This run uses the ASAP7 PDK with modified .lib files. The gates' delay, capacitance and power values were changed, so the results differ from those of the original ASAP7. The other PDK files (.lef, .gds, wire RC) are unchanged.

$ cat config.mk
export PLATFORM = asap7
export DESIGN_NAME = fft_butterfly
export DESIGN_NICKNAME = d
export VERILOG_FILES = /design/src/rtl/fft_butterfly_pkg.sv /design/src/rtl/fft_cmul.sv /design/src/rtl/fft_butterfly.sv
export SDC_FILE = /design/constraint.sdc
export NUM_CORES = 2
export LEC_CHECK = 0
export BUFFER_PORTS_ARGS = -buffer_cell BUFx4_ASAP7_75t_R
export CAP_MARGIN = 20
export CORE_MARGIN = 0.5
export CORE_UTILIZATION = 55
export CORNER = TC
export CTS_CLUSTER_DIAMETER = 20
export DETAILED_ROUTE_END_ITERATION = 8
export PLACE_DENSITY = 0.74
export SYNTH_ARGS = -nofsm -noshare
export SYNTH_HDL_FRONTEND = slang
export SYNTH_HIERARCHICAL = 1
export SYNTH_MINIMUM_KEEP_SIZE = 0
export SYNTH_SLANG_ARGS = --single-unit
export TC_NLDM_LIB_FILES = /design/modified/asap7sc7p5t_AO_RVT_TT_nldm_211120.lib /design/modified/asap7sc7p5t_INVBUF_RVT_TT_nldm_220122.lib /design/modified/asap7sc7p5t_OA_RVT_TT_nldm_211120.lib /design/modified/asap7sc7p5t_SIMPLE_RVT_TT_nldm_211120.lib /design/modified/asap7sc7p5t_SEQ_RVT_TT_nldm_220123.lib
$ cat constraint.sdc
# times in ps, capacitances in fF
create_clock -name clk -period 2130 [get_ports clk]
set_clock_uncertainty 15 [all_clocks]
set_input_delay 213 -clock clk [delete_from_list [all_inputs] [get_ports clk]]
set_output_delay 213 -clock clk [all_outputs]
set_load 1 [all_outputs]
$ cat src/rtl/fft_butterfly_pkg.sv
// Shared defaults for the radix-2 butterfly datapath: FFT length, Q-format split,
// derived widths and the Q-format unity constant.
package fft_butterfly_pkg;
  localparam int FFT_N   = 16;
  localparam int FFT_I   = 2;
  localparam int FFT_F   = 14;
  localparam int FFT_W   = FFT_I + FFT_F;
  localparam int FFT_AW  = $clog2(FFT_N / 2);
  localparam int FFT_ONE = 1 << FFT_F;
endpackage

$ cat src/rtl/fft_cmul.sv
// Complex multiply W*B: registered 4-product stage then combinational combine/rescale.
// `BFLY_ROUND_EN selects round-half-up on the >>>F rescale; otherwise floor.
module fft_cmul
  import fft_butterfly_pkg::*;
#(
  parameter int W = FFT_W,
  parameter int F = FFT_F
) (
  input  logic                clk,
  input  logic                rst,
  input  logic                i_en,
  input  logic signed [W-1:0] i_b_re,
  input  logic signed [W-1:0] i_b_im,
  input  logic signed [W-1:0] i_w_re,
  input  logic signed [W-1:0] i_w_im,
  output logic signed [W:0]   o_wb_re,
  output logic signed [W:0]   o_wb_im
);
  logic signed [2*W-1:0] r_rr, r_ii, r_ri, r_ir;
  logic signed [2*W:0]   w_re_acc, w_im_acc;
  logic signed [2*W:0]   w_re_rnd, w_im_rnd;

  always_ff @(posedge clk) begin
    if (rst) begin
      r_rr <= '0;
      r_ii <= '0;
      r_ri <= '0;
      r_ir <= '0;
    end else if (i_en) begin
      r_rr <= i_b_re * i_w_re;
      r_ii <= i_b_im * i_w_im;
      r_ri <= i_b_re * i_w_im;
      r_ir <= i_b_im * i_w_re;
    end
  end

  // One guard bit so rr-ii and ri+ir cannot overflow before rescaling.
  assign w_re_acc = {r_rr[2*W-1], r_rr} - {r_ii[2*W-1], r_ii};
  assign w_im_acc = {r_ri[2*W-1], r_ri} + {r_ir[2*W-1], r_ir};

`ifdef BFLY_ROUND_EN
  localparam bit [2*W:0] C_RND = {{(2*W+1-F){1'b0}}, 1'b1, {(F-1){1'b0}}};
  assign w_re_rnd = w_re_acc + $signed(C_RND);
  assign w_im_rnd = w_im_acc + $signed(C_RND);
`else
  assign w_re_rnd = w_re_acc;
  assign w_im_rnd = w_im_acc;
`endif

  assign o_wb_re = (W+1)'(w_re_rnd >>> F);
  assign o_wb_im = (W+1)'(w_im_rnd >>> F);
endmodule

$ cat src/rtl/fft_butterfly.sv
// Radix-2 DIT butterfly X=(A+W*B)/2, Y=(A-W*B)/2; drives the twiddle ROM read port.
// Fixed 3-cycle latency, one item per cycle, no backpressure.
module fft_butterfly
  import fft_butterfly_pkg::*;
#(
  parameter int N = FFT_N,
  parameter int I = FFT_I,
  parameter int F = FFT_F,
  localparam int W  = I + F,
  localparam int AW = $clog2(N / 2)
) (
  input  logic                clk,
  input  logic                rst,
  input  logic                i_valid,
  input  logic signed [W-1:0] i_a_re,
  input  logic signed [W-1:0] i_a_im,
  input  logic signed [W-1:0] i_b_re,
  input  logic signed [W-1:0] i_b_im,
  input  logic [AW-1:0]       i_tw_addr,
  output logic                o_rd_en,
  output logic [AW-1:0]       o_rd_addr,
  input  logic signed [W-1:0] i_rd_data_re,
  input  logic signed [W-1:0] i_rd_data_im,
  output logic                o_valid,
  output logic signed [W-1:0] o_x_re,
  output logic signed [W-1:0] o_x_im,
  output logic signed [W-1:0] o_y_re,
  output logic signed [W-1:0] o_y_im
);
  logic                r_v1, r_v2, r_valid;
  logic signed [W-1:0] r_a1_re, r_a1_im, r_b_re, r_b_im;
  logic signed [W-1:0] r_a2_re, r_a2_im;
  logic signed [W-1:0] r_x_re, r_x_im, r_y_re, r_y_im;
  logic signed [W:0]   w_wb_re, w_wb_im;
  logic signed [W+1:0] w_sum_re, w_sum_im, w_dif_re, w_dif_im;

  // The ROM has one cycle of latency, so its data lines up with the S0 registers.
  assign o_rd_en   = i_valid & ~rst;
  assign o_rd_addr = i_tw_addr;

  fft_cmul #(.W(W), .F(F)) u_cmul (
    .clk     (clk),
    .rst     (rst),
    .i_en    (r_v1),
    .i_b_re  (r_b_re),
    .i_b_im  (r_b_im),
    .i_w_re  (i_rd_data_re),
    .i_w_im  (i_rd_data_im),
    .o_wb_re (w_wb_re),
    .o_wb_im (w_wb_im)
  );

  assign w_sum_re = {{2{r_a2_re[W-1]}}, r_a2_re} + {w_wb_re[W], w_wb_re};
  assign w_sum_im = {{2{r_a2_im[W-1]}}, r_a2_im} + {w_wb_im[W], w_wb_im};
  assign w_dif_re = {{2{r_a2_re[W-1]}}, r_a2_re} - {w_wb_re[W], w_wb_re};
  assign w_dif_im = {{2{r_a2_im[W-1]}}, r_a2_im} - {w_wb_im[W], w_wb_im};

  always_ff @(posedge clk) begin
    if (rst) begin
      r_v1    <= 1'b0;
      r_v2    <= 1'b0;
      r_valid <= 1'b0;
      r_a1_re <= '0;
      r_a1_im <= '0;
      r_b_re  <= '0;
      r_b_im  <= '0;
      r_a2_re <= '0;
      r_a2_im <= '0;
      r_x_re  <= '0;
      r_x_im  <= '0;
      r_y_re  <= '0;
      r_y_im  <= '0;
    end else begin
      r_v1    <= i_valid;
      r_v2    <= r_v1;
      r_valid <= r_v2;
      if (i_valid) begin
        r_a1_re <= i_a_re;
        r_a1_im <= i_a_im;
        r_b_re  <= i_b_re;
        r_b_im  <= i_b_im;
      end
      if (r_v1) begin
        r_a2_re <= r_a1_re;
        r_a2_im <= r_a1_im;
      end
      // Final halving is always floor; results wrap to W bits if callers exceed range.
      if (r_v2) begin
        r_x_re <= W'(w_sum_re >>> 1);
        r_x_im <= W'(w_sum_im >>> 1);
        r_y_re <= W'(w_dif_re >>> 1);
        r_y_im <= W'(w_dif_im >>> 1);
      end
    end
  end

  assign o_valid = r_valid;
  assign o_x_re  = r_x_re;
  assign o_x_im  = r_x_im;
  assign o_y_re  = r_y_re;
  assign o_y_im  = r_y_im;
endmodule

$ cat asap7_excerpts/config.mk
# Excerpt of asap7/config.mk
# The design's config.mk overrides what is set with ?=.
export DONT_USE_CELLS          = *x1p*_ASAP7* *xp*_ASAP7*
export DONT_USE_CELLS          += SDF* ICG*
export PLACE_DENSITY ?= 0.60
export MIN_ROUTING_LAYER       ?= M2
export MIN_CLK_ROUTING_LAYER   ?= M4
export MAX_ROUTING_LAYER       ?= M7
$ cat asap7_excerpts/tech.lef
# Excerpt of asap7/lef/asap7_tech_1x_201209.lef
LAYER M2
  TYPE ROUTING ;
  DIRECTION HORIZONTAL ;
  WIDTH 0.018 ;
  PITCH 0.045 0.036 ;
END M2
LAYER M3
  TYPE ROUTING ;
  DIRECTION VERTICAL ;
  PITCH 0.036 ;
  WIDTH 0.018 ;
END M3
LAYER M4
  TYPE ROUTING ;
  DIRECTION HORIZONTAL ;
  PITCH 0.048 ;
  WIDTH 0.024 ;
END M4
LAYER M5
  TYPE ROUTING ;
  DIRECTION VERTICAL ;
  PITCH 0.048 ;
  WIDTH 0.024 ;
END M5
LAYER M6
  TYPE ROUTING ;
  DIRECTION HORIZONTAL ;
  PITCH 0.064 ;
  WIDTH 0.032 ;
END M6
LAYER M7
  TYPE ROUTING ;
  DIRECTION VERTICAL ;
  PITCH 0.064 ;
  WIDTH 0.032 ;
  TYPE ROUTING ;
  DIRECTION VERTICAL ;
END M7
# Excerpt of asap7/lef/asap7sc7p5t_28_R_1x_220121a.lef
SITE asap7sc7p5t
  CLASS CORE ;
  SIZE 0.054 BY 0.270 ;
END asap7sc7p5t
$ cat asap7_excerpts/setRC.tcl
# Excerpt of asap7/setRC.tcl
# kohm/um and fF/um, for estimates until the routed wires are extracted.
set_layer_rc -layer M2 -resistance 4.62311E-02 -capacitance 1.84542E-01
set_layer_rc -layer M3 -resistance 3.63251E-02 -capacitance 1.53955E-01
set_layer_rc -layer M4 -resistance 2.03083E-02 -capacitance 1.89434E-01
set_layer_rc -layer M5 -resistance 1.93005E-02 -capacitance 1.71593E-01
set_layer_rc -layer M6 -resistance 1.18619E-02 -capacitance 1.76146E-01
set_layer_rc -layer M7 -resistance 1.25311E-02 -capacitance 1.47030E-01
set_wire_rc -signal -resistance 3.23151E-02 -capacitance 1.73323E-01
set_wire_rc -clock -resistance 5.13971E-02 -capacitance 1.44549E-01
$ cat asap7_excerpts/modified/cells.lib
/* Modified .lib (not the original ASAP7 values) */
/* Excerpt of the modified library that the flow read. Cells: for some kinds of gate, the type with
   the most instances after synthesis. It also covers part of the worst setup path after synthesis.
   Some of that path's arcs have their delay table, with only the index points near the path's slews
   and loads. Of an arc's conditions, only those that set its delay on the path are kept. Further
   tables are examples, with their first few index points only. All files have the units and
   conditions of the first. Other cells, attributes and tables are omitted. */
/* /design/modified/asap7sc7p5t_AO_RVT_TT_nldm_211120.lib (modified) */
library (asap7sc7p5t_AO_RVT_TT_nldm_211120) {
  delay_model : table_lookup;
  capacitive_load_unit (1,ff);
  leakage_power_unit : "1pW";
  time_unit : "1ps";
  voltage_unit : "1V";
  nom_voltage : 0.7;
  lu_table_template (delay_template_7x7_x1) {
    variable_1 : input_net_transition;
    variable_2 : total_output_net_capacitance;
  }
  cell (AO21x1_ASAP7_75t_R) {
    area : 0.08748;
    leakage_power () {
      value : 168.653;
    }
    pin (Y) {
      direction : output;
      function : "(A1 * A2) + (B)";
    }
    pin (A1) {
      direction : input;
      capacitance : 0.511543;
    }
    pin (A2) {
      direction : input;
      capacitance : 0.524418;
    }
    pin (B) {
      direction : input;
      capacitance : 0.525078;
    }
  }
  cell (AO221x1_ASAP7_75t_R) {
    area : 0.1458;
    pin (Y) {
      direction : output;
      function : "(A1 * A2) + (B1 * B2) + (C)";
      timing () {
        related_pin : "B1";
        timing_sense : positive_unate;
        timing_type : combinational;
        when : "(A1 * !A2 * B2 * !C)";
        cell_fall (delay_template_7x7_x1) {
          index_1 ("5, 10, 20");
          index_2 ("1.44, 2.88");
          values ( \
            "20.7254, 24.7512", \
            "21.5699, 25.6013", \
            "23.379, 27.4101" \
          );
        }
      }
    }
    pin (A1) {
      direction : input;
      capacitance : 0.434157;
    }
    pin (A2) {
      direction : input;
      capacitance : 0.402598;
    }
    pin (B1) {
      direction : input;
      capacitance : 0.476409;
    }
    pin (B2) {
      direction : input;
      capacitance : 0.446158;
    }
    pin (C) {
      direction : input;
      capacitance : 0.443125;
    }
  }
}
/* /design/modified/asap7sc7p5t_INVBUF_RVT_TT_nldm_220122.lib (modified) */
library (asap7sc7p5t_INVBUF_RVT_TT_nldm_211120) {
  lu_table_template (delay_template_7x7_x1) {
    variable_1 : input_net_transition;
    variable_2 : total_output_net_capacitance;
  }
  cell (BUFx2_ASAP7_75t_R) {
    area : 0.0729;
    leakage_power () {
      value : 246.931;
    }
    pin (Y) {
      direction : output;
      function : "A";
    }
    pin (A) {
      direction : input;
      capacitance : 0.373995;
    }
  }
  cell (BUFx6f_ASAP7_75t_R) {
    area : 0.1458;
    pin (Y) {
      direction : output;
      function : "A";
      timing () {
        related_pin : "A";
        timing_sense : positive_unate;
        timing_type : combinational;
        cell_rise (delay_template_7x7_x1) {
          index_1 ("10, 20, 40");
          index_2 ("2.88, 5.76, 11.52");
          values ( \
            "11.3297, 12.9971, 15.9355", \
            "13.6106, 15.2712, 18.1974", \
            "17.0501, 18.7616, 21.72" \
          );
        }
      }
    }
    pin (A) {
      direction : input;
      capacitance : 0.842009;
    }
  }
  cell (INVx1_ASAP7_75t_R) {
    area : 0.04374;
    leakage_power () {
      value : 72.1339;
    }
    pin (Y) {
      direction : output;
      function : "!A";
      timing () {
        related_pin : "A";
        timing_sense : negative_unate;
        timing_type : combinational;
        cell_rise (delay_template_7x7_x1) {
          index_1 ("5, 10, 20");
          index_2 ("0.72, 1.44, 2.88, 5.76");
          values ( \
            "3.93708, 5.60951, 8.87803, 15.3761", \
            "4.95864, 6.62106, 9.86835, 16.3807", \
            "6.60812, 8.7031, 12.0638, 18.5008" \
          );
        }
      }
    }
    pin (A) {
      direction : input;
      capacitance : 0.644725;
    }
  }
}
/* /design/modified/asap7sc7p5t_OA_RVT_TT_nldm_211120.lib (modified) */
library (asap7sc7p5t_OA_RVT_TT_nldm_211120) {
  lu_table_template (delay_template_7x7_x1) {
    variable_1 : input_net_transition;
    variable_2 : total_output_net_capacitance;
  }
  cell (OA211x2_ASAP7_75t_R) {
    area : 0.11664;
    leakage_power () {
      value : 369.179;
    }
    pin (Y) {
      direction : output;
      function : "(A1 * B * C) + (A2 * B * C)";
    }
    pin (A1) {
      direction : input;
      capacitance : 0.483211;
    }
    pin (A2) {
      direction : input;
      capacitance : 0.511739;
    }
    pin (B) {
      direction : input;
      capacitance : 0.389874;
    }
    pin (C) {
      direction : input;
      capacitance : 0.400409;
    }
  }
  cell (OA221x2_ASAP7_75t_R) {
    area : 0.23328;
    pin (Y) {
      direction : output;
      function : "(A1 * B1 * C) + (A1 * B2 * C) + (A2 * B1 * C) + (A2 * B2 * C)";
      timing () {
        related_pin : "C";
        timing_sense : positive_unate;
        timing_type : combinational;
        when : "(A1 * !A2 * B1 * !B2)";
        cell_fall (delay_template_7x7_x1) {
          index_1 ("10, 20");
          index_2 ("1.44, 2.88, 5.76");
          values ( \
            "23.8045, 27.1033, 32.4373", \
            "27.0127, 30.3003, 35.6354" \
          );
        }
      }
    }
    pin (A1) {
      direction : input;
      capacitance : 0.857393;
    }
    pin (A2) {
      direction : input;
      capacitance : 0.918826;
    }
    pin (B1) {
      direction : input;
      capacitance : 0.839118;
    }
    pin (B2) {
      direction : input;
      capacitance : 0.903429;
    }
    pin (C) {
      direction : input;
      capacitance : 0.889143;
    }
  }
}
/* /design/modified/asap7sc7p5t_SIMPLE_RVT_TT_nldm_211120.lib (modified) */
library (asap7sc7p5t_SIMPLE_RVT_TT_nldm_211120) {
  lu_table_template (delay_template_7x7_x1) {
    variable_1 : input_net_transition;
    variable_2 : total_output_net_capacitance;
  }
  power_lut_template (power_template_7x7_x1) {
    variable_1 : input_transition_time;
    variable_2 : total_output_net_capacitance;
  }
  cell (AND2x2_ASAP7_75t_R) {
    area : 0.08748;
    leakage_power () {
      value : 245.649;
    }
    pin (Y) {
      direction : output;
      function : "(A * B)";
      timing () {
        related_pin : "A";
        timing_sense : positive_unate;
        timing_type : combinational;
        cell_fall (delay_template_7x7_x1) {
          index_1 ("5, 10, 20");
          index_2 ("1.44, 2.88, 5.76");
          values ( \
            "16.3934, 18.9616, 23.3224", \
            "17.8145, 20.462, 24.7601", \
            "20.8441, 23.3958, 27.723" \
          );
        }
      }
      internal_power () {
        related_pin : "B";
        rise_power (power_template_7x7_x1) {
          index_1 ("5, 10, 20");
          index_2 ("1.44, 2.88, 5.76");
          values ( \
            "0.159338, 0.166552, 0.173938", \
            "0.156261, 0.163395, 0.170951", \
            "0.150717, 0.154857, 0.161447" \
          );
        }
      }
    }
    pin (A) {
      direction : input;
      capacitance : 0.323828;
    }
    pin (B) {
      direction : input;
      capacitance : 0.352636;
    }
  }
  cell (FAx1_ASAP7_75t_R) {
    area : 0.20412;
    leakage_power () {
      value : 490.157;
    }
    pin (CON) {
      direction : output;
      function : "(!A * !B) + (!A * !CI) + (!B * !CI)";
      internal_power () {
        related_pin : "CI";
        when : "(!A * B)";
        rise_power (power_template_7x7_x1) {
          index_1 ("5, 10, 20");
          index_2 ("0.72, 1.44");
          values ( \
            "0.117969, 0.118427", \
            "0.117135, 0.117538", \
            "0.114588, 0.115811" \
          );
        }
      }
    }
    pin (SN) {
      direction : output;
      function : "(A * B * !CI) + (A * !B * CI) + (!A * B * CI) + (!A * !B * !CI)";
      timing () {
        related_pin : "CON";
        timing_sense : negative_unate;
        timing_type : combinational_fall;
        when : "(A * B * !CI)";
        cell_fall (delay_template_7x7_x1) {
          index_1 ("20, 40");
          index_2 ("0.72, 1.44, 2.88");
          values ( \
            "11.6312, 14.6112, 19.9321", \
            "15.1779, 19.2349, 25.7405" \
          );
        }
      }
    }
    pin (A) {
      direction : input;
      capacitance : 1.42503;
    }
    pin (B) {
      direction : input;
      capacitance : 1.55743;
    }
    pin (CI) {
      direction : input;
      capacitance : 1.16568;
    }
  }
  cell (NAND2x1_ASAP7_75t_R) {
    area : 0.08748;
    leakage_power () {
      value : 140.503;
    }
    pin (Y) {
      direction : output;
      function : "(!A) + (!B)";
    }
    pin (A) {
      direction : input;
      capacitance : 0.752539;
    }
    pin (B) {
      direction : input;
      capacitance : 0.752652;
    }
  }
  cell (NAND3x1_ASAP7_75t_R) {
    area : 0.16038;
    pin (Y) {
      direction : output;
      function : "(!A) + (!B) + (!C)";
      timing () {
        related_pin : "B";
        timing_sense : negative_unate;
        timing_type : combinational;
        cell_rise (delay_template_7x7_x1) {
          index_1 ("10, 20, 40");
          index_2 ("0.72, 1.44, 2.88, 5.76");
          values ( \
            "9.20845, 11.2152, 15.1038, 22.7331", \
            "11.5772, 13.594, 17.4604, 25.0782", \
            "15.5792, 18.1325, 22.3869, 30.0456" \
          );
        }
      }
    }
    pin (A) {
      direction : input;
      capacitance : 0.983121;
    }
    pin (B) {
      direction : input;
      capacitance : 0.957851;
    }
    pin (C) {
      direction : input;
      capacitance : 0.91808;
    }
  }
  cell (NOR2x1_ASAP7_75t_R) {
    area : 0.08748;
    leakage_power () {
      value : 143.61;
    }
    pin (Y) {
      direction : output;
      function : "(!A * !B)";
      timing () {
        related_pin : "A";
        timing_sense : negative_unate;
        timing_type : combinational;
        cell_rise (delay_template_7x7_x1) {
          index_1 ("5, 10");
          index_2 ("0.72, 1.44");
          values ( \
            "7.97669, 10.388", \
            "9.26898, 11.6994" \
          );
        }
      }
    }
    pin (A) {
      direction : input;
      capacitance : 0.781061;
    }
    pin (B) {
      direction : input;
      capacitance : 0.7934;
    }
  }
  cell (OR2x2_ASAP7_75t_R) {
    area : 0.08748;
    leakage_power () {
      value : 404;
    }
    pin (Y) {
      direction : output;
      function : "(A) + (B)";
    }
    pin (A) {
      direction : input;
      capacitance : 0.349635;
    }
    pin (B) {
      direction : input;
      capacitance : 0.359327;
    }
  }
  cell (OR3x1_ASAP7_75t_R) {
    area : 0.08748;
    pin (Y) {
      direction : output;
      function : "(A) + (B) + (C)";
      timing () {
        related_pin : "A";
        timing_sense : positive_unate;
        timing_type : combinational;
        cell_fall (delay_template_7x7_x1) {
          index_1 ("20, 40");
          index_2 ("0.72, 1.44");
          values ( \
            "19.5729, 21.9403", \
            "23.1845, 25.6055" \
          );
        }
      }
    }
    pin (A) {
      direction : input;
      capacitance : 0.408141;
    }
    pin (B) {
      direction : input;
      capacitance : 0.381613;
    }
    pin (C) {
      direction : input;
      capacitance : 0.38181;
    }
  }
  cell (XNOR2x2_ASAP7_75t_R) {
    area : 0.16038;
    leakage_power () {
      value : 411.574;
    }
    pin (Y) {
      direction : output;
      function : "(A * B) + (!A * !B)";
    }
    pin (A) {
      direction : input;
      capacitance : 0.710038;
    }
    pin (B) {
      direction : input;
      capacitance : 0.686454;
    }
  }
  cell (XOR2x2_ASAP7_75t_R) {
    area : 0.16038;
    pin (Y) {
      direction : output;
      function : "(A * !B) + (!A * B)";
      timing () {
        related_pin : "A";
        timing_sense : negative_unate;
        timing_type : combinational;
        when : "B";
        cell_rise (delay_template_7x7_x1) {
          index_1 ("20, 40");
          index_2 ("1.44, 2.88, 5.76");
          values ( \
            "22.9735, 25.3074, 29.3438", \
            "26.186, 28.5432, 32.5825" \
          );
        }
      }
    }
    pin (A) {
      direction : input;
      capacitance : 0.672211;
    }
    pin (B) {
      direction : input;
      capacitance : 0.709583;
    }
  }
}
/* /design/modified/asap7sc7p5t_SEQ_RVT_TT_nldm_220123.lib (modified) */
library (asap7sc7p5t_SEQ_RVT_TT_nldm_220123) {
  lu_table_template (delay_template_7x7) {
    variable_1 : input_net_transition;
    variable_2 : total_output_net_capacitance;
  }
  power_lut_template (passive_power_template_7x1) {
    variable_1 : input_transition_time;
  }
  cell (DFFHQNx1_ASAP7_75t_R) {
    area : 0.2916;
    leakage_power () {
      value : 418.121;
    }
    pin (QN) {
      direction : output;
      function : "IQN";
      timing () {
        related_pin : "CLK";
        timing_sense : non_unate;
        timing_type : rising_edge;
        cell_rise (delay_template_7x7) {
          index_1 ("5, 10, 20");
          index_2 ("0.72, 1.44, 2.88");
          values ( \
            "44.5413, 49.1706, 56.7102", \
            "46.1807, 50.8152, 58.3564", \
            "49.2761, 53.9119, 61.4523" \
          );
        }
      }
    }
    pin (CLK) {
      direction : input;
      capacitance : 0.394031;
      internal_power () {
        when : "(!D * !QN)";
        fall_power (passive_power_template_7x1) {
          index_1 ("5, 10, 20");
          values ( \
            "0.533668, 0.530477, 0.524991" \
          );
        }
      }
    }
    pin (D) {
      direction : input;
      capacitance : 0.463822;
    }
    ff (IQN,IQNN) {
      clocked_on : "CLK";
      next_state : "!D";
    }
  }
}
Results with the modified .lib:
# Word-level counts from Yosys, hierarchy flattened

Cells that the tools add are included.

Output and inout bits: 69
Bits in registers: 287
Bits in writable memories: 0
ROM bits: 0
Memories kept: 0
Latch bits: 0
Word-level logic and storage cells: 29

Order comparisons: 0
Mux-type cells: 0
$mul: 4
Bitwise gates (word level): 2
Shift-type cells: 0
Reductions and logical operators: 0
Equality and inequality tests: 0
Div/mod/pow operators: 0
Add/subtract/negate cells: 6

Operators with widths:

| kind             | count |
|---|---|
| $mul A16 B16 Y31 | 4 |
| $add A16 B17 Y17 | 2 |
| $sub A16 B17 Y17 | 2 |
| $add A31 B31 Y31 | 1 |
| $sub A31 B31 Y31 | 1 |
| $and A1 B1 Y1    | 1 |
| $not A1 Y1       | 1 |

# Depth between registers and ports, before layout

Depth in word-level cells: 2
Depth in mapped cells: 37
Gate-level depth less buffers: 31

# Hierarchy

The synthesis kept the hierarchy.

Modules (own cells, without submodules):

| module        | instances | area an instance (µm²) | cells an instance |
|---|---|---|---|
| fft_cmul      | 1         | 653.782                | 6030 |
| fft_butterfly | 1         | 144.911                | 1160 |

# Worst setup path after synthesis

Ideal clock, no wire load.

Kind: input port to flip-flop
Start point: input port i_rd_data_re[1]
End point: register u_cmul.r_rr[30]
Setup time: 8.3 ps
Required time: 2106.7 ps
Slack: 1191.0 ps
Stages: 32
Arrival time: 915.7 ps
Path through: BUFx2 > BUFx2 > BUFx2 > AND2x2 > FAx1 > INVx1 > FAx1 > OR3x1 > INVx1 > FAx1 > XOR2x2 > FAx1 > OA21x2 > OA21x2 > OAI22x1 > FAx1 > INVx1 > FAx1 > MAJx2 > MAJx2 > OA22x2 > AND4x2 > OR4x1 > NAND3x1 > OAI22x1 > MAJx2 > MAJx2 > AO221x1 > OA221x2 > OAI21x1 > AND4x1 > BUFx6f

Cells in the longest elaborated chain, start to end: 1

RTL lines:

| what                 | line                | text |
|---|---|---|
| start, declared      | fft_butterfly.sv:22 | `input logic signed [W-1:0] i_rd_data_re,` |
| $mul A16 B16 Y31     | fft_cmul.sv:30      | `r_rr <= i_b_re * i_w_re;` |
| end signal, assigned | fft_cmul.sv:30      |  |
| end, declared        | fft_cmul.sv:19      | `logic signed [2*W-1:0] r_rr, r_ii, r_ri, r_ir;` |

No other way between the ends.
A chain may end at the register's enable or synchronous reset.

# Final worst setup path

Start point: input port i_rd_data_im[1]
End point: register u_cmul.r_ri[30]

Cells in the longest elaborated chain, start to end: 1

RTL lines:

| what                 | line                | text |
|---|---|---|
| start, declared      | fft_butterfly.sv:23 | `input logic signed [W-1:0] i_rd_data_im,` |
| $mul A16 B16 Y31     | fft_cmul.sv:32      | `r_ri <= i_b_re * i_w_im;` |
| end signal, assigned | fft_cmul.sv:32      |  |
| end, declared        | fft_cmul.sv:19      |  |

No other way between the ends.

# Use of the excerpt's cells after synthesis

Instances and area:

| cell                          | count | total area (µm²) |
|---|---|---|
| INVx1                         | 1712  | 74.883 |
| AND2x2                        | 1053  | 92.116 |
| FAx1                          | 913   | 186.362 |
| BUFx2                         | 468   | 34.117 |
| XNOR2x2                       | 437   | 70.086 |
| NAND2x1                       | 418   | 36.567 |
| OA211x2                       | 289   | 33.709 |
| DFFHQNx1                      | 287   | 83.689 |
| XOR2x2                        | 244   | 39.133 |
| NOR2x1                        | 184   | 16.096 |
| AO21x1                        | 153   | 13.384 |
| OR2x2                         | 125   | 10.935 |
| OR3x1                         | 73    | 6.386 |
| AO221x1                       | 23    | 3.353 |
| BUFx6f                        | 8     | 1.166 |
| NAND3x1                       | 7     | 1.123 |
| OA221x2                       | 3     | 0.700 |
| types not in the excerpt (34) | 793   | 94.887 |
| total                         | 7190  | 798.692 |

# Worst setup path after synthesis, arc by arc

Ideal clock, no wire load.

Kind: input port to flip-flop
Input arrival: 213.0 ps

Arc by arc:

| cell          | arc       | edge in and out | input transition (ps) | fanout | load capacitance (fF) | arc delay (ps) | output arrival (ps) |
|---|---|---|---|---|---|---|---|
| BUFx2         | A -> Y    | fall -> fall    | 0.0                   | 10     | 4.73                  | 16.0           | 229.0 |
| BUFx2         | A -> Y    | fall -> fall    | 14.0                  | 10     | 4.40                  | 18.9           | 247.9 |
| BUFx2         | A -> Y    | fall -> fall    | 13.3                  | 10     | 3.26                  | 17.3           | 265.3 |
| AND2x2        | A -> Y    | fall -> fall    | 10.8                  | 1      | 1.56                  | 18.3           | 283.5 |
| FAx1          | B -> CON  | fall -> rise    | 8.5                   | 2      | 1.21                  | 21.3           | 304.8 |
| FAx1          | CON -> SN | rise -> fall    | 34.6                  | 1      | 0.64                  | 13.8           | 318.6 |
| INVx1         | A -> Y    | fall -> rise    | 20.0                  | 1      | 1.42                  | 8.6            | 327.3 |
| FAx1          | A -> SN   | rise -> fall    | 10.1                  | 2      | 0.97                  | 36.5           | 363.8 |
| OR3x1         | A -> Y    | fall -> fall    | 24.6                  | 1      | 0.64                  | 20.1           | 383.9 |
| INVx1         | A -> Y    | fall -> rise    | 7.8                   | 2      | 2.31                  | 8.1            | 392.1 |
| FAx1          | B -> SN   | rise -> fall    | 12.9                  | 2      | 1.45                  | 44.1           | 436.2 |
| XOR2x2        | A -> Y    | fall -> rise    | 31.8                  | 1      | 1.56                  | 25.1           | 461.2 |
| (+9 left out) | -         | -               | -                     | -      | -                     | -              | - |
| OA22x2        | B2 -> Y   | fall -> fall    | 11.1                  | 2      | 0.67                  | 23.3           | 708.9 |
| AND4x2        | C -> Y    | fall -> fall    | 8.5                   | 3      | 1.48                  | 15.7           | 724.7 |
| OR4x1         | B -> Y    | fall -> fall    | 7.7                   | 1      | 0.92                  | 23.8           | 748.4 |
| NAND3x1       | B -> Y    | fall -> rise    | 10.2                  | 2      | 1.90                  | 12.5           | 760.9 |
| OAI22x1       | A2 -> Y   | rise -> fall    | 19.4                  | 2      | 1.46                  | 14.1           | 775.0 |
| MAJx2         | C -> Y    | fall -> fall    | 17.0                  | 2      | 1.30                  | 25.2           | 800.2 |
| MAJx2         | C -> Y    | fall -> fall    | 10.2                  | 2      | 1.19                  | 23.4           | 823.6 |
| AO221x1       | B1 -> Y   | fall -> fall    | 10.1                  | 2      | 1.60                  | 22.0           | 845.6 |
| OA221x2       | C -> Y    | fall -> fall    | 12.6                  | 2      | 1.47                  | 24.7           | 870.3 |
| OAI21x1       | A1 -> Y   | fall -> rise    | 12.8                  | 1      | 0.37                  | 10.2           | 880.5 |
| AND4x1        | B -> Y    | rise -> rise    | 11.2                  | 1      | 0.84                  | 24.6           | 905.2 |
| BUFx6f        | A -> Y    | rise -> rise    | 12.9                  | 1      | 0.46                  | 10.6           | 915.7 |

Arrival time: 915.7 ps
Required time: 2106.7 ps
Slack: 1191.0 ps

Results with the modified .lib:
==> flow_summary.ini <==
[clock_network]
clkSinkCount = 287
postCtsHoldBufs = 0
clk_pin_slew_worst_paths_ps = 9
cts-buffers-inserted = 23
clk_latency_ps = 62
clk_path_buf_depth = 3
htreeDepth = 1
cts_setup_buffers = 0
cts_tree = done
cts_resized = 0
root_buffer = BUFx8

[worst_setup_path]
critPathRequiredTime_ps = 2161
worst_path_largest_cell_delay_ps = 85
arrival_ps = 975
reg2reg_setup_slack_ps = 1241
cp_slowest_cell = FAx1
path_max_fanout = 41
critPathKind = primary input to flip-flop
cpMostUsedCell = FAx1
startpoint_type = primary input
crit_path_end_kind = flip-flop

[global_routing]
grt_pass1_vias = 50900
grt_util_m4_pct = 4.84
grt.busiest_layer = M2
grt_first_pass_wirelength_mm = 26.8
grt-ovfl-total = 0
grt_use_m2_pct = 30.3
grt_max_degree = 117
grtUsageTotal_pct = 13.6
grt_use_m3_pct = 29.0

[routing]
drcViolationCount = 0
wl_per_cell_um = 2.35
drtAntennaViolNets = 0
drtIter0Drc = 1535
vias = 53400
firstDrtPassIters = 6
via_per_inst = 7.34
wirelength_mm = 17.1

[synth]
yosysTopAreaCellShare_pct = 23.3
yosys_warnings = 33
synth_fp_nets = 8205
synth_seq_cells = 287
synth_area_leaders = FAx1 23%, AND2x2 12%, DFFHQNx1 10%, INVx1 9.4%, XNOR2x2 8.8%
synth_most_common_cell = INVx1
syn_inst = 7190
synthFlopType = DFFHQNx1
ys_seq_area_share_pct = 10.5
avgSynthCellArea_sq_um = 0.111
async_flop_share_pct = 0
synth_area_sq_um = 799
ys_top_cells_by_count = 1,712 x INVx1, 1,053 x AND2x2, 913 x FAx1, 468 x BUFx2, 437 x XNOR2x2
yosys.area.top_type = FAx1
ys_types = 51

[timing]
finalCritPeriodShare_pct = 44.3
fmax_ghz = 1.06
hold_violations = 0
tightestPinTransition_ps = 299
maxSlewHeadroom_pct = 6.59
setup_viol = 0
fin_crit_ps = 944
final_max_slew_viol_count = 0
rsz0062_at_grt = false
fin_tns_setup_ps = 0

[layout]
layout-drive-gt1-share_pct = 40.2
fillerInstances = 7535
nets = 7927
fin_area_sq_um = 802
area_delta_synth_final_pct = 0.361
final_cells = 7279
antennaDiodeCount = 0

[run_status]
status = finished clean

[power_and_ir_drop]
powerDensity_nw_per_um2 = 3350
ir_drop_v = 0.00211
p_leak_uw = 1.24

[placed_design]
gp_congestion = 0.621
dp_hpwl_mm = 13.5
place_area_sq_um = 792
io_buffers = 164
placed_cells = 7238

[flow_run]
cap_viol_max_count = 0

[die]
die_area_sq_um = 1530
io_pins = 171
core_sq_um = 1440
die_w_um = 39.1
std_cell_rows = 140
die_h_um = 39.1
start_util_pct = 55.6

[min_path]
hold_path.class = flip-flop to flip-flop
report_power, final:
group	leakage (uW)	switching, uW	total (uW)	internal, uW
logic	1.10	1270	2320	1050
clock network	0.0246	57.8	135	77.6
registers	0.118	29.0	228	199
sequential cells by signal, summed over array words and instances (netlist names), 16 cells and up:
name and flops:
u_cmul/r_ii 31, u_cmul/r_ir 31, u_cmul/r_ri 31, u_cmul/r_rr 31, o_x_im 16, o_x_re 16
o_y_im 16, o_y_re 16, r_a1_im 16, r_a1_re 16, r_a2_im 16, r_a2_re 16
r_b_im 16, r_b_re 16
final timing paths:
path,start,endpoint,depth (start not counted)
setup reg to reg,r_b_re[2]$_SDFFE_PP0P_,u_cmul/r_ri[30]$_SDFFE_PP0P_,27
hold reg to reg,o_y_im[7]$_SDFFE_PP0P_,o_y_im[7]$_SDFFE_PP0P_,3
setup / recovery,i_rd_data_im[1],u_cmul/r_ri[30]$_SDFFE_PP0P_,27
hold / removal,o_y_im[7]$_SDFFE_PP0P_,o_y_im[7]$_SDFFE_PP0P_,3
area by class of cell:
class | instances | area (sq um) | area share (%)
well taps | 351 | 10.2 | 1.28
flip-flops and latches | 287 | 83.7 | 10.4
inverters | 1712 | 75.0 | 9.35
clock buffers | 31 | 8.19 | 1.02
clock inverters | 10 | 1.34 | 0.167
multi-input cells | 4710 | 604 | 75.4
repair buffers | 178 | 18.8 | 2.34
routing by layer:
metal | vias up | routed length, um
M1 | 18900 | -
M2 | 30700 | 5430
M3 | 3574 | 8810
M4 | 263 | 2540
M5 | 4 | 356
M6 | 0 | 1
M7 | - | 0
metrics by stage:
step | util, % | worst slack, ps | total power (uW) | hold slack (ps)
final | 55.8 | 1186 | 2690 | 34.8
after global routing | 55.8 | 1177 | 2840 | 37.3
after CTS | 55.8 | 1209 | 2700 | 35.0
after detailed placement | 55.1 | 1144 | 2570 | 34.9
after global placement | 55.1 | 1156 | 2540 | 34.1
after floorplan | - | 1191 | 2250 | 31.8
worst max-delay path, delay by kind of cell:
kind                       cells  cell delay, ps
and+or+nand+nor                7             152
adders and majority gates      5             237
buffers and inverters          3              74
xor gates and xnor gates       2              32
AOI/OAI and AO/OA             10             254
cells by family (layout without fill, tap and decap cells):
family / Yosys count / after routing / synth area share, %
simple gates: 2080 / 2080 / 23.1
xor+xnor: 693 / 693 / 13.9
fa+ha+maj: 1113 / 1113 / 26.6
buf+inv: 2193 / 1931 / 13.9
compound gates: 824 / 824 / 12.0
flops: 287 / 287 / 10.5
cell usage in the layout (no fill, tap or decap), types with 47 or more instances in the layout:
cell type  Yosys  final
AND2x2      1053   1053
DFFHQNx1     287    286
OR2x2        125    125
NAND2x1      418    418
AO21x1       153    153
AND3x1       153    153
MAJx2        198    198
XOR2x2       244    244
OR3x1         73     73
AOI21x1       47     47
BUFx4          0    166
INVx1       1712   1708
FAx1         913    913
OA21x2       151    151
XNOR2x2      437    437
OA211x2      289    289
NOR2x1       184    184
(Power assumes the default switching activity.)
